## src/rtl/mem_stage_pkg.sv

```systemverilog
`default_nettype none
// ============================================================================
//  Module      : mem_stage_pkg
//  Description : Shared types for the memory-access stage: EX/MEM and MEM/WB
//                register layouts, the access FSM encoding, func3 size codes
//                and store-lane / misalignment helpers.
//  Revision    : 1.0 - initial release
// ============================================================================
package mem_stage_pkg;

    // func3 access size / signedness codes
    localparam logic [2:0] F3_B  = 3'd0;
    localparam logic [2:0] F3_H  = 3'd1;
    localparam logic [2:0] F3_W  = 3'd2;
    localparam logic [2:0] F3_BU = 3'd4;
    localparam logic [2:0] F3_HU = 3'd5;

    typedef enum logic [1:0] {
        ST_IDLE = 2'd0,
        ST_REQ  = 2'd1,
        ST_WAIT = 2'd2
    } memstate_t;

    // Memory operation latched from the EX/MEM register while it is in flight
    typedef struct packed {
        logic [31:0] addr;
        logic [31:0] wdata;
        logic [2:0]  func3;
        logic        is_store;
        logic        reg_write;
        logic [4:0]  write_reg;
    } MEM_STATE;

    // MEM/WB register contents
    typedef struct packed {
        logic        valid;
        logic [31:0] data;
        logic [4:0]  write_reg;
        logic        reg_write;
    } WB_STATE;

    // Byte enables for an access of size f3 at byte offset lo
    function automatic logic [3:0] lane_be(input logic [2:0] f3, input logic [1:0] lo);
        case (f3)
            F3_B, F3_BU: return 4'b0001 << lo;
            F3_H, F3_HU: return lo[1] ? 4'b1100 : 4'b0011;
            default:     return 4'b1111;
        endcase
    endfunction

    // Store data replicated across every lane the size could occupy
    function automatic logic [31:0] lane_wdata(input logic [2:0] f3, input logic [31:0] d);
        case (f3)
            F3_B, F3_BU: return {4{d[7:0]}};
            F3_H, F3_HU: return {2{d[15:0]}};
            default:     return d;
        endcase
    endfunction

    // Halfword not on a 2-byte boundary, or word not on a 4-byte boundary
    function automatic logic is_misaligned(input logic [2:0] f3, input logic [1:0] lo);
        case (f3)
            F3_H, F3_HU: return lo[0];
            F3_W:        return |lo;
            default:     return 1'b0;
        endcase
    endfunction

endpackage
`default_nettype wire

```

## src/rtl/mem_stage_load_align.sv

```systemverilog
`default_nettype none
// ============================================================================
//  Module      : load_align
//  Description : Combinational load-data aligner. Picks the addressed byte or
//                halfword out of the returned word and sign- or zero-extends
//                it according to func3.
//  Revision    : 1.0 - initial release
// ============================================================================
module load_align (
    input  logic [31:0] i_rdata,
    input  logic [1:0]  i_addr_lo,
    input  logic [2:0]  i_func3,
    output logic [31:0] o_data
);
    import mem_stage_pkg::*;

    logic [7:0]  w_byte;
    logic [15:0] w_half;

    // Lane selection followed by extension
    always_comb begin
        case (i_addr_lo)
            2'd0:    w_byte = i_rdata[7:0];
            2'd1:    w_byte = i_rdata[15:8];
            2'd2:    w_byte = i_rdata[23:16];
            default: w_byte = i_rdata[31:24];
        endcase
        // Halfword position only looks at bit 1; bit 0 is ignored here
        w_half = i_addr_lo[1] ? i_rdata[31:16] : i_rdata[15:0];
        case (i_func3)
            F3_B:    o_data = {{24{w_byte[7]}}, w_byte};
            F3_BU:   o_data = {24'd0, w_byte};
            F3_H:    o_data = {{16{w_half[15]}}, w_half};
            F3_HU:   o_data = {16'd0, w_half};
            default: o_data = i_rdata;
        endcase
    end

endmodule
`default_nettype wire

```

## src/rtl/mem_stage.sv

```systemverilog
`default_nettype none
// ============================================================================
//  Module      : mem_stage
//  Description : RV32IC memory-access stage. Accepts EX/MEM entries, drives
//                the data-memory req/gnt/rvalid port, aligns load data and
//                emits a one-cycle MEM/WB pulse per entry. Stalls upstream
//                while an access is outstanding; a load whose data never
//                returns completes as a bus error after MAX_WAIT cycles.
//  Options     : MISALIGN_TRAP_EN - misaligned H/W accesses complete
//                immediately with o_misaligned instead of reaching the bus.
//  Revision    : 1.0 - initial release
// ============================================================================
module mem_stage #(
    parameter int MAX_WAIT = 255
) (
    input  logic        i_clk,
    input  logic        i_reset,
    input  logic        i_valid,
    input  logic [31:0] i_ALUOutput,
    input  logic [31:0] i_rd2,
    input  logic [2:0]  i_func3,
    input  logic        i_MemRead,
    input  logic        i_MemWrite,
    input  logic        i_RegWrite,
    input  logic        i_MemToReg,
    input  logic [4:0]  i_write_reg,
    output logic        o_stall,
    output logic        o_dmem_req,
    output logic        o_dmem_we,
    output logic [31:0] o_dmem_addr,
    output logic [31:0] o_dmem_wdata,
    output logic [3:0]  o_dmem_be,
    input  logic        i_dmem_gnt,
    input  logic        i_dmem_rvalid,
    input  logic [31:0] i_dmem_rdata,
    output logic        o_wb_valid,
    output logic [31:0] o_wb_data,
    output logic [4:0]  o_wb_write_reg,
    output logic        o_wb_RegWrite,
`ifdef MISALIGN_TRAP_EN
    output logic        o_misaligned,
`endif
    output logic        o_bus_err
);
    import mem_stage_pkg::*;

    localparam int                CNT_W     = $clog2(MAX_WAIT + 1);
    localparam logic [CNT_W-1:0]  WAIT_LAST = CNT_W'(MAX_WAIT - 1);

    memstate_t        state_q, state_d;
    MEM_STATE         entry_q, entry_d;
    logic [CNT_W-1:0] cnt_q, cnt_d;
    WB_STATE          wb_q, wb_d;
    logic             bus_err_q, bus_err_d;

    logic             w_mem_op;
    logic             w_mis;
    logic             w_trap;
    logic             w_req;
    logic [31:0]      w_load_data;

    // Write-back source selection is fixed by the load path here
    logic             unused_mem_to_reg;
    assign unused_mem_to_reg = i_MemToReg;

    assign w_mem_op = i_MemRead | i_MemWrite;
`ifdef MISALIGN_TRAP_EN
    assign w_mis = is_misaligned(i_func3, i_ALUOutput[1:0]);
`else
    assign w_mis = 1'b0;
`endif
    assign w_trap = (state_q == ST_IDLE) && i_valid && w_mem_op && w_mis;

    load_align u_load_align (
        .i_rdata   (i_dmem_rdata),
        .i_addr_lo (entry_q.addr[1:0]),
        .i_func3   (entry_q.func3),
        .o_data    (w_load_data)
    );

    // Next-state, entry capture and write-back result
    always_comb begin
        state_d   = state_q;
        entry_d   = entry_q;
        cnt_d     = cnt_q;
        wb_d      = '0;
        bus_err_d = 1'b0;
        case (state_q)
            ST_IDLE: begin
                if (i_valid) begin
                    if (!w_mem_op) begin
                        wb_d.valid     = 1'b1;
                        wb_d.data      = i_ALUOutput;
                        wb_d.write_reg = i_write_reg;
                        wb_d.reg_write = i_RegWrite;
                    end else if (w_mis) begin
                        // Trapped access completes at once with no write-back
                        wb_d.valid     = 1'b1;
                        wb_d.write_reg = i_write_reg;
                    end else begin
                        entry_d.addr      = i_ALUOutput;
                        entry_d.wdata     = i_rd2;
                        entry_d.func3     = i_func3;
                        entry_d.is_store  = i_MemWrite;   // read+write counts as store
                        entry_d.reg_write = i_RegWrite;
                        entry_d.write_reg = i_write_reg;
                        state_d           = ST_REQ;
                    end
                end
            end
            ST_REQ: begin
                if (i_dmem_gnt) begin
                    if (entry_q.is_store) begin
                        wb_d.valid     = 1'b1;
                        wb_d.write_reg = entry_q.write_reg;
                        state_d        = ST_IDLE;
                    end else begin
                        cnt_d   = '0;
                        state_d = ST_WAIT;
                    end
                end
            end
            ST_WAIT: begin
                if (i_dmem_rvalid) begin
                    wb_d.valid     = 1'b1;
                    wb_d.data      = w_load_data;
                    wb_d.write_reg = entry_q.write_reg;
                    wb_d.reg_write = entry_q.reg_write;
                    state_d        = ST_IDLE;
                end else if (cnt_q == WAIT_LAST) begin
                    wb_d.valid     = 1'b1;
                    wb_d.write_reg = entry_q.write_reg;
                    bus_err_d      = 1'b1;
                    state_d        = ST_IDLE;
                end else begin
                    cnt_d = cnt_q + CNT_W'(1);
                end
            end
            default: state_d = ST_IDLE;
        endcase
    end

    // State and pipeline registers
    always_ff @(posedge i_clk) begin
        if (i_reset) begin
            state_q   <= ST_IDLE;
            entry_q   <= '0;
            cnt_q     <= '0;
            wb_q      <= '0;
            bus_err_q <= 1'b0;
        end else begin
            state_q   <= state_d;
            entry_q   <= entry_d;
            cnt_q     <= cnt_d;
            wb_q      <= wb_d;
            bus_err_q <= bus_err_d;
        end
    end

`ifdef MISALIGN_TRAP_EN
    logic misaligned_q, misaligned_d;

    // Misalignment flag accompanies the trapped write-back pulse
    always_comb begin
        misaligned_d = w_trap;
    end

    // Misalignment flag register
    always_ff @(posedge i_clk) begin
        if (i_reset) begin
            misaligned_q <= 1'b0;
        end else begin
            misaligned_q <= misaligned_d;
        end
    end

    assign o_misaligned = misaligned_q;
`else
    logic unused_trap;
    assign unused_trap = w_trap;
`endif

    // Bus request is driven from the latched entry so it stays stable until grant
    assign w_req        = (state_q == ST_REQ);
    assign o_dmem_req   = w_req;
    assign o_dmem_we    = w_req && entry_q.is_store;
    assign o_dmem_addr  = w_req ? {entry_q.addr[31:2], 2'b00} : 32'd0;
    assign o_dmem_be    = w_req ? lane_be(entry_q.func3, entry_q.addr[1:0]) : 4'd0;
    assign o_dmem_wdata = (w_req && entry_q.is_store) ? lane_wdata(entry_q.func3, entry_q.wdata) : 32'd0;

    assign o_stall = (state_q != ST_IDLE) || (i_valid && w_mem_op && !w_mis);

    assign o_wb_valid     = wb_q.valid;
    assign o_wb_data      = wb_q.data;
    assign o_wb_write_reg = wb_q.write_reg;
    assign o_wb_RegWrite  = wb_q.reg_write;
    assign o_bus_err      = bus_err_q;

endmodule
`default_nettype wire

```

## config.mk

```make
export PLATFORM = ihp-sg13g2
export DESIGN_NAME = mem_stage
export DESIGN_NICKNAME = d
export VERILOG_FILES = /design/src/rtl/mem_stage_pkg.sv /design/src/rtl/mem_stage_load_align.sv /design/src/rtl/mem_stage.sv
export SDC_FILE = /design/constraint.sdc
export NUM_CORES = 1
export LEC_CHECK = 0
export BUFFER_PORTS_ARGS = -buffer_cell sg13g2_buf_2
export CORE_UTILIZATION = 50
export DETAILED_ROUTE_END_ITERATION = 10
export GPL_ROUTABILITY_DRIVEN = 0
export PLACE_DENSITY = 0.78
export SLEW_MARGIN = 10
export SYNTH_ARGS = -nofsm -noshare
export SYNTH_HDL_FRONTEND = slang
export SYNTH_SLANG_ARGS = --single-unit
```

## constraint.sdc

```tcl
create_clock -name i_clk -period 2.5 [get_ports i_clk]
set_input_delay 0.125 -clock i_clk [delete_from_list [all_inputs] [get_ports i_clk]]
set_output_delay 0.125 -clock i_clk [all_outputs]
set_load 0.005 [all_outputs]
```

==> impl_metrics.prom, run 1 <==
# TYPE chip_impl_metric gauge
chip_impl_metric{name="synth-seq-cells",unit=""} 124
chip_impl_metric{name="first_global_vias",unit=""} 7279
chip_impl_info{name="registers.top_by_ff_count",value="entry_q"} 1
chip_impl_metric{name="fmax",unit="GHz"} 0.517
chip_impl_info{name="crit_family",value="buffers and inverters"} 1
chip_impl_metric{name="cp_slowest_stage_delay",unit="ns"} 0.41
chip_impl_metric{name="grt_pass1_wl",unit="µm"} 51600
chip_impl_info{name="cp_slowest_cell",value="sg13g2_dlygate4sd3_1"} 1
chip_impl_info{name="timing.critical_path.from_type",value="register"} 1
chip_impl_info{name="hold_class",value="in -> reg"} 1
chip_impl_info{name="post_synth_most_frequent_cells",value="sg13g2_nand2_1 (218), sg13g2_dfrbpq_1 (124), sg13g2_a21oi_1 (122)"} 1
chip_impl_metric{name="grtUsageTotal",unit="%"} 12.2
chip_impl_metric{name="max-cap-violations",unit=""} 0
chip_impl_metric{name="synth_area",unit="µm²"} 12500
chip_impl_metric{name="drive_gt1_share",unit="%"} 22.3
chip_impl_info{name="timing.critical_path.cells",value="nor2_2 > and2_2 > and2_2 > buf_1 > buf_1 > buf_1 > nand3_1 > o21ai_1 > dlygate4sd3_1"} 1
chip_impl_metric{name="via_per_inst",unit=""} 5.49
chip_impl_metric{name="n_antenna_cell",unit=""} 0
chip_impl_metric{name="finalSetupViolations",unit=""} 0
chip_impl_info{name="timing.critical_path.from",value="state_q[0]"} 1
chip_impl_metric{name="final-instance-count-excl-fill",unit=""} 1306
chip_impl_metric{name="post-route-period-util",unit="%"} 77.4
chip_impl_info{name="tritoncts",value="done"} 1
chip_impl_metric{name="cts.sink_count",unit=""} 124
chip_impl_metric{name="fill_cells",unit=""} 1072
chip_impl_metric{name="port_buffers",unit=""} 220
chip_impl_info{name="clk_root_buffer_cell",value="sg13g2_buf_8"} 1
chip_impl_metric{name="synth_simple_gate_area_share",unit="%"} 24.4
chip_impl_metric{name="synth_top_area_share",unit="%"} 48.5
chip_impl_metric{name="place.detailed.instances",unit=""} 1162
chip_impl_metric{name="parity_gate_share_of_the_synthesized_area_counting_xor_and_xnor_cells",unit="%"} 0.580
chip_impl_metric{name="power.static_leakage",unit="nW"} 545
chip_impl_info{name="worstSetupEndpoint",value="o_wb_data[0]"} 1
chip_impl_info{name="crit-reg2reg-launch",value="state_q[0]"} 1
chip_impl_metric{name="slew_viol_final",unit=""} 0
chip_impl_metric{name="maxSlewHeadroom",unit="%"} 85.3
chip_impl_metric{name="area_growth",unit="%"} 44.3
chip_impl_metric{name="clkLatencyLatePin",unit="ns"} 0.37
chip_impl_info{name="status",value="finished with violations"} 1
chip_impl_metric{name="synth-compound-area-share",unit="%"} 16.1
chip_impl_metric{name="dp_hpwl",unit="µm"} 24600
chip_impl_info{name="synth_top_flop_cell",value="sg13g2_dfrbpq_1"} 1
chip_impl_metric{name="core_region_area",unit="µm²"} 24500
chip_impl_metric{name="path_clk_slew",unit="ns"} 0.02
chip_impl_metric{name="antenna_left",unit=""} 0
chip_impl_info{name="failed_checks",value="max-fanout violations"} 1
chip_impl_metric{name="final_net_count",unit=""} 1417
chip_impl_metric{name="worstSetupPathDepth",unit=""} 9
chip_impl_info{name="reg2reg_to",value="o_wb_data[0]"} 1
chip_impl_info{name="rsz0062_at_grt",value="false"} 1
chip_impl_info{name="most_common_cell_in_the_netlist",value="sg13g2_nand2_1"} 1
chip_impl_metric{name="synth_seq_area_share",unit="%"} 48.5
chip_impl_metric{name="clock_tree.htree_level_count",unit=""} 5
chip_impl_metric{name="full_die_area",unit="µm²"} 37400
chip_impl_metric{name="grt_antenna_before_repair",unit=""} 0
chip_impl_metric{name="power.density",unit="nW/µm²"} 336
chip_impl_metric{name="worstMarginPinSlew",unit="ns"} 0.370
chip_impl_metric{name="cp_data_arrival_time",unit="ns"} 2.19
chip_impl_metric{name="number_of_flip_flops_under_the_largest_register_name",unit=""} 74
chip_impl_metric{name="setup.reg_to_reg.worst_slack",unit="ns"} 0.56
chip_impl_info{name="synth.top_cells.by_area",value="sg13g2_dfrbpq_1 (49%), sg13g2_nand2_1 (13%), sg13g2_a21oi_1 (8.8%)"} 1
chip_impl_metric{name="cts_post_setup_buffers_inserted",unit=""} 0
chip_impl_metric{name="grt_start_max_net_pins",unit=""} 17
chip_impl_metric{name="tapCellCount",unit=""} 0
chip_impl_metric{name="period_minus_slack",unit="ns"} 1.94
chip_impl_metric{name="critPathMaxFanout",unit=""} 8
chip_impl_metric{name="postCtsResizedCells",unit=""} 0
chip_impl_metric{name="ys_warn_count",unit=""} 1
chip_impl_metric{name="wirelength",unit="µm"} 34400
chip_impl_metric{name="vdd_ir_drop_max",unit="mV"} 10.1
chip_impl_metric{name="die_width",unit="µm"} 193
chip_impl_metric{name="synthMuxAreaShare",unit="%"} 1.91
chip_impl_metric{name="drtIter0Drc",unit=""} 569
chip_impl_metric{name="worst_clock_skew",unit="ns"} 0.00852
chip_impl_info{name="synth_comb_area_leader",value="simple AND/OR/NAND/NOR gates"} 1
chip_impl_metric{name="cts_stage_hold_buffer_count",unit=""} 91
chip_impl_metric{name="drc_errors",unit=""} 0
chip_impl_metric{name="number_of_max_fanout_violations_in_the_final_report",unit=""} 1
chip_impl_metric{name="routed_wire_length_per_instance",unit="µm"} 26.4
chip_impl_metric{name="gr-total-overflow",unit=""} 0
chip_impl_info{name="critical_path_class",value="reg -> reg"} 1
chip_impl_info{name="synth_top_area_cell",value="sg13g2_dfrbpq_1"} 1
chip_impl_metric{name="via_count",unit=""} 7168
chip_impl_metric{name="rows",unit=""} 41
chip_impl_metric{name="cts-buffers-inserted",unit=""} 49
chip_impl_metric{name="postSynthAreaPerCell",unit="µm²"} 15.5
chip_impl_metric{name="cp_data_required_time",unit="ns"} 2.75
chip_impl_info{name="critical_path.most_common_cell",value="sg13g2_buf_1"} 1
chip_impl_metric{name="floorplan.initialDensity",unit="%"} 51.2
chip_impl_info{name="endpoint_kind",value="register"} 1
chip_impl_metric{name="r2r.worst_path.cells",unit=""} 9
chip_impl_metric{name="dr_pass1_iterations",unit=""} 4
chip_impl_metric{name="ctsLongestPathBuffers",unit=""} 3
chip_impl_metric{name="setup_total_negative_slack",unit="ns"} 0
chip_impl_metric{name="io_pins",unit=""} 224
chip_impl_metric{name="postSynthCellCount",unit=""} 807
chip_impl_metric{name="critical_path_buf_inv_count",unit=""} 4
chip_impl_metric{name="die_height",unit="µm"} 193
chip_impl_metric{name="ys_types",unit=""} 40
chip_impl_metric{name="number_of_endpoints_with_negative_hold_slack_in_the_final_report",unit=""} 0
[power breakdown]
group / switching, mW / internal, mW
combinational: 0.305 / 0.250
sequential: 0.0411 / 2.80
clock: 0.772 / 1.90
[cell families (layout without fill, tap and decap cells)]
| kind of cell | count (synthesis) | in the layout |
|---|---|---|
| and+or+nand+nor | 372 | 372 |
| AOI/OAI and AO/OA | 203 | 203 |
| DFF | 124 | 124 |
| buffers and inverters | 90 | 465 |
| muxes | 11 | 11 |
| xor gates and xnor gates | 5 | 5 |
| other | 2 | 126 |
[cell usage in the layout, fill, tap and decap left out, types with 2 or more instances in the layout]
cell                    n
sg13g2_buf_2          220
sg13g2_nand2_1        218
sg13g2_dfrbpq_1       124
sg13g2_tiehi          124
sg13g2_a21oi_1        122
sg13g2_dlygate4sd3_1   91
sg13g2_buf_1           83
sg13g2_and2_1          49
sg13g2_buf_8           33
sg13g2_o21ai_1         30
sg13g2_nor2_1          25
sg13g2_a22oi_1         25
sg13g2_nand3_1         24
sg13g2_inv_1           20
sg13g2_a221oi_1        17
sg13g2_buf_16          16
sg13g2_nand2b_1        12
sg13g2_mux2_1           9
sg13g2_a21o_1           9
sg13g2_nand3b_1         8
sg13g2_nand2_2          7
sg13g2_nor2_2           5
sg13g2_and3_1           4
sg13g2_xor2_1           4
sg13g2_nor2b_2          3
sg13g2_or2_1            3
sg13g2_nor2b_1          3
sg13g2_nand4_1          3
sg13g2_and2_2           2
sg13g2_mux4_1           2
sg13g2_tielo            2
[worst register-to-register path, delay by kind of cell (launching register included)]
kind                   cells  stage delay [ns]
and+or+nand+nor            4             0.54
buffers and inverters      4             0.97
DFF                        1             0.25
AOI/OAI and AO/OA          1             0.08
[how the worst min path moves through the flow]
stage,end,from,slack (ns),depth (start not counted)
after CTS,o_wb_data[26],i_dmem_rdata[26],0.004,3
after detailed placement,entry_q[9],entry_q[9],0.29,2
after floorplan,o_wb_data[0],i_ALUOutput[0],0.22,2
after global placement,entry_q[9],entry_q[9],0.28,2
final,o_wb_data[28],i_dmem_rdata[28],0.04,3
after global routing,o_wb_data[28],i_dmem_rdata[28],0.02,3
[layer usage]
layer   vias to the layer above  track usage [%]  routed length, µm
Metal4                        0            0.321               1630
Metal3                      246             17.6              14000
Metal5                        -                0                  0
Metal2                     3247             32.4              18800
Metal1                     3675                -                  -
[final cells by class]
class	count	area [µm²]	area share, %
Multi-Input combinational cell	591	5370	29.7
Timing Repair Buffer	394	4080	22.6
Tie cell	126	914	5.06
Clock buffer	49	1500	8.32
Sequential cell	124	6070	33.6
Inverter	18	105	0.582
Clock inverter	4	21.8	0.120
[stage by stage]
step | total power [mW] | worst slack [ns] | hold slack (ns) | instance area, µm² | utilization (%)
5_1_grt | 6.25 | 0.469 | 0.0206 | 18100 | 73.9
3_3_place_gp | 3.30 | 0.986 | 0.284 | 15100 | 61.6
6_report | 6.07 | 0.564 | 0.0364 | 18100 | 73.9
4_1_cts | 6.05 | 0.628 | 0.00414 | 18100 | 73.9
3_5_place_dp | 3.31 | 0.917 | 0.289 | 15100 | 61.6
2_1_floorplan | 3.17 | 1.43 | 0.224 | 13400 | -
No activity file was read; power rests on OpenSTA's default activity.
==> run 2, diff against run 1 <==
- CORE_UTILIZATION: 50 -> 48
- clock period: 2.5 -> 1.66 ns (I/O delays scaled with it)
==> impl_metrics.prom, run 2 (synthesis gave the netlist of run 1 again) <==
# TYPE chip_impl_metric gauge
chip_impl_info{name="status",value="finished with violations"} 1
chip_impl_info{name="failed_checks",value="max-fanout violations"} 1
chip_impl_metric{name="vdd_ir_drop_max",unit="mV"} 9.19
chip_impl_metric{name="dr_pass1_iterations",unit=""} 4
chip_impl_metric{name="maxSlewHeadroom",unit="%"} 88.9
chip_impl_metric{name="first_global_vias",unit=""} 7288
chip_impl_metric{name="grtUsageTotal",unit="%"} 12.4
chip_impl_metric{name="metal4RoutedLength",unit="µm"} 2360
chip_impl_metric{name="core_region_area",unit="µm²"} 25500
chip_impl_metric{name="n_antenna_cell",unit=""} 0
chip_impl_metric{name="post-route-period-util",unit="%"} 94.0
chip_impl_metric{name="final_core_utilization",unit="%"} 71.8
chip_impl_metric{name="register_area",unit="µm²"} 6070
chip_impl_metric{name="cp_data_arrival_time",unit="ns"} 1.48
chip_impl_info{name="rsz0062_at_grt",value="true"} 1
chip_impl_metric{name="port_buffers",unit=""} 220
chip_impl_metric{name="die_width",unit="µm"} 197
chip_impl_metric{name="tapCellCount",unit=""} 0
chip_impl_metric{name="routed_wire_length_per_instance",unit="µm"} 27.4
chip_impl_metric{name="worst_clock_skew",unit="ns"} 0.0171
chip_impl_metric{name="period_minus_slack",unit="ns"} 1.56
chip_impl_metric{name="routed-wl-metal3",unit="µm"} 14600
chip_impl_info{name="registers.top_by_ff_count",value="entry_q"} 1
chip_impl_metric{name="finalSetupViolations",unit=""} 0
chip_impl_metric{name="final.setup.worst_slack",unit="ns"} 0.0992
chip_impl_metric{name="grt_start_max_net_pins",unit=""} 17
chip_impl_metric{name="drive_gt1_share",unit="%"} 22.5
chip_impl_metric{name="cts.sink_count",unit=""} 124
chip_impl_metric{name="final_net_count",unit=""} 1437
chip_impl_info{name="critical_path_class",value="reg -> out"} 1
chip_impl_metric{name="ctsLongestPathBuffers",unit=""} 3
chip_impl_metric{name="fill_cells",unit=""} 1099
chip_impl_metric{name="critPathMaxFanout",unit=""} 8
chip_impl_metric{name="clkLatencyLatePin",unit="ns"} 0.37
chip_impl_metric{name="number_of_flip_flops_under_the_largest_register_name",unit=""} 74
chip_impl_metric{name="dp_hpwl",unit="µm"} 25000
chip_impl_metric{name="full_die_area",unit="µm²"} 38600
chip_impl_metric{name="rows",unit=""} 42
chip_impl_metric{name="setup_total_negative_slack",unit="ns"} 0
chip_impl_info{name="timing.critical_path.from_type",value="register"} 1
chip_impl_info{name="endpoint_kind",value="output pin"} 1
chip_impl_metric{name="path_clk_slew",unit="ns"} 0.02
chip_impl_metric{name="floorplan.initialDensity",unit="%"} 49.1
chip_impl_info{name="top_layer",value="Metal5"} 1
chip_impl_metric{name="gr-total-overflow",unit=""} 0
chip_impl_info{name="clk_root_buffer_cell",value="sg13g2_buf_8"} 1
chip_impl_metric{name="post-route-cell-area",unit="µm²"} 18300
chip_impl_metric{name="worstMarginPinSlew",unit="ns"} 0.278
chip_impl_metric{name="via_per_inst",unit=""} 5.59
chip_impl_metric{name="grt_antenna_before_repair",unit=""} 0
chip_impl_info{name="hold_class",value="in -> reg"} 1
chip_impl_metric{name="metal2_length",unit="µm"} 19200
chip_impl_metric{name="pre_cts_ws",unit="ns"} 0.301
chip_impl_metric{name="drc_errors",unit=""} 0
chip_impl_metric{name="area_growth",unit="%"} 46.4
chip_impl_metric{name="number_of_max_fanout_violations_in_the_final_report",unit=""} 1
chip_impl_metric{name="die_height",unit="µm"} 197
chip_impl_metric{name="antenna_left",unit=""} 0
chip_impl_info{name="tritoncts",value="done"} 1
chip_impl_metric{name="max-cap-violations",unit=""} 0
chip_impl_metric{name="slew_viol_final",unit=""} 0
chip_impl_metric{name="fmax",unit="GHz"} 0.641
chip_impl_metric{name="cts-buffers-inserted",unit=""} 49
chip_impl_metric{name="number_of_endpoints_with_negative_hold_slack_in_the_final_report",unit=""} 0
chip_impl_info{name="most_common_cell_after_layout_fill_and_taps_aside",value="sg13g2_buf_2"} 1
chip_impl_metric{name="dpl_cell_area",unit="µm²"} 15100
chip_impl_metric{name="via_count",unit=""} 7414
chip_impl_info{name="mostFrequentLayoutCells",value="sg13g2_buf_2 (227), sg13g2_nand2_1 (218), sg13g2_dfrbpq_1 (124), sg13g2_tiehi (124), sg13g2_a21oi_1 (121)"} 1
chip_impl_metric{name="power.density",unit="nW/µm²"} 500
chip_impl_metric{name="power.static_leakage",unit="nW"} 607
chip_impl_metric{name="grt_pass1_wl",unit="µm"} 53900
chip_impl_metric{name="wirelength",unit="µm"} 36300
chip_impl_metric{name="clock_tree.htree_level_count",unit=""} 5
chip_impl_metric{name="io_pins",unit=""} 224
chip_impl_metric{name="cp_data_required_time",unit="ns"} 1.58
chip_impl_metric{name="drtIter0Drc",unit=""} 622
chip_impl_metric{name="multiInputGateArea",unit="µm²"} 5380
-- run 2: cell types whose count changed in the layout (fill, tap and decap cells not counted) --
cell / previous run / this run
sg13g2_buf_1: 83 / 86
sg13g2_a21oi_2: 0 / 1
sg13g2_dlygate4sd3_1: 91 / 101
sg13g2_a21oi_1: 122 / 121
sg13g2_buf_2: 220 / 227
-- run 2: metrics by stage --
| stage | std cells | hold slack, ns | power, mW |
|---|---|---|---|
| global route | 1326 | 0.0140 | 9.45 |
| CTS | 1322 | 0.000560 | 9.15 |
| floorplan | 931 | 0.182 | 4.77 |
| detailed placement | 1170 | 0.256 | 5.00 |
| finish | 1326 | 0.0224 | 9.17 |
| global placement | 1170 | 0.254 | 4.98 |
-- run 2: cell type report --
class	count	area share (%)
Inverter	18	0.574
Clock buffer	49	8.20
Clock inverter	4	0.119
Sequential cell	124	33.1
Timing Repair Buffer	414	23.6
Multi-Input combinational cell	591	29.3
Tie cell	126	4.99
-- run 2: final timing paths --
check,start,endpoint,cells after the start,slack [ns]
max reg2reg,state_q[0],entry_q[9],8,0.15
max,state_q[0],o_dmem_wdata[21],5,0.1
min reg2reg,entry_q[49],entry_q[49],2,0.30
min,i_reset,o_wb_data[14],3,0.02
-- run 2: worst max-delay path, stage by stage, from the launching register on --
cell and delay (ns):
sg13g2_dfrbpq_1 0.26, sg13g2_nor2b_2 0.23, sg13g2_nand2_2 0.20, sg13g2_buf_1 0.21, sg13g2_nor2_1 0.11, sg13g2_buf_2 0.10
-- run 2: where the power goes --
part	internal [mW]	switching, mW
Combinational	0.403	0.482
Clock	2.86	1.14
Sequential	4.22	0.0589
Total	7.48	1.68
-- run 2: repair_timing --
action,4_1_cts,5_1_grt
resized for setup,0,4
setup buffers,0,2
hold buffers,99,2
endpoints found under the setup margin,0,29
endpoints found under the hold margin,113,2
-- run 2: metal layers --
metal   GRT usage (%)  vias to the layer above
Metal1              -                     3722
Metal2           33.1                     3349
Metal3           17.4                      337
Metal4          0.747                        6
Metal5              0                        -
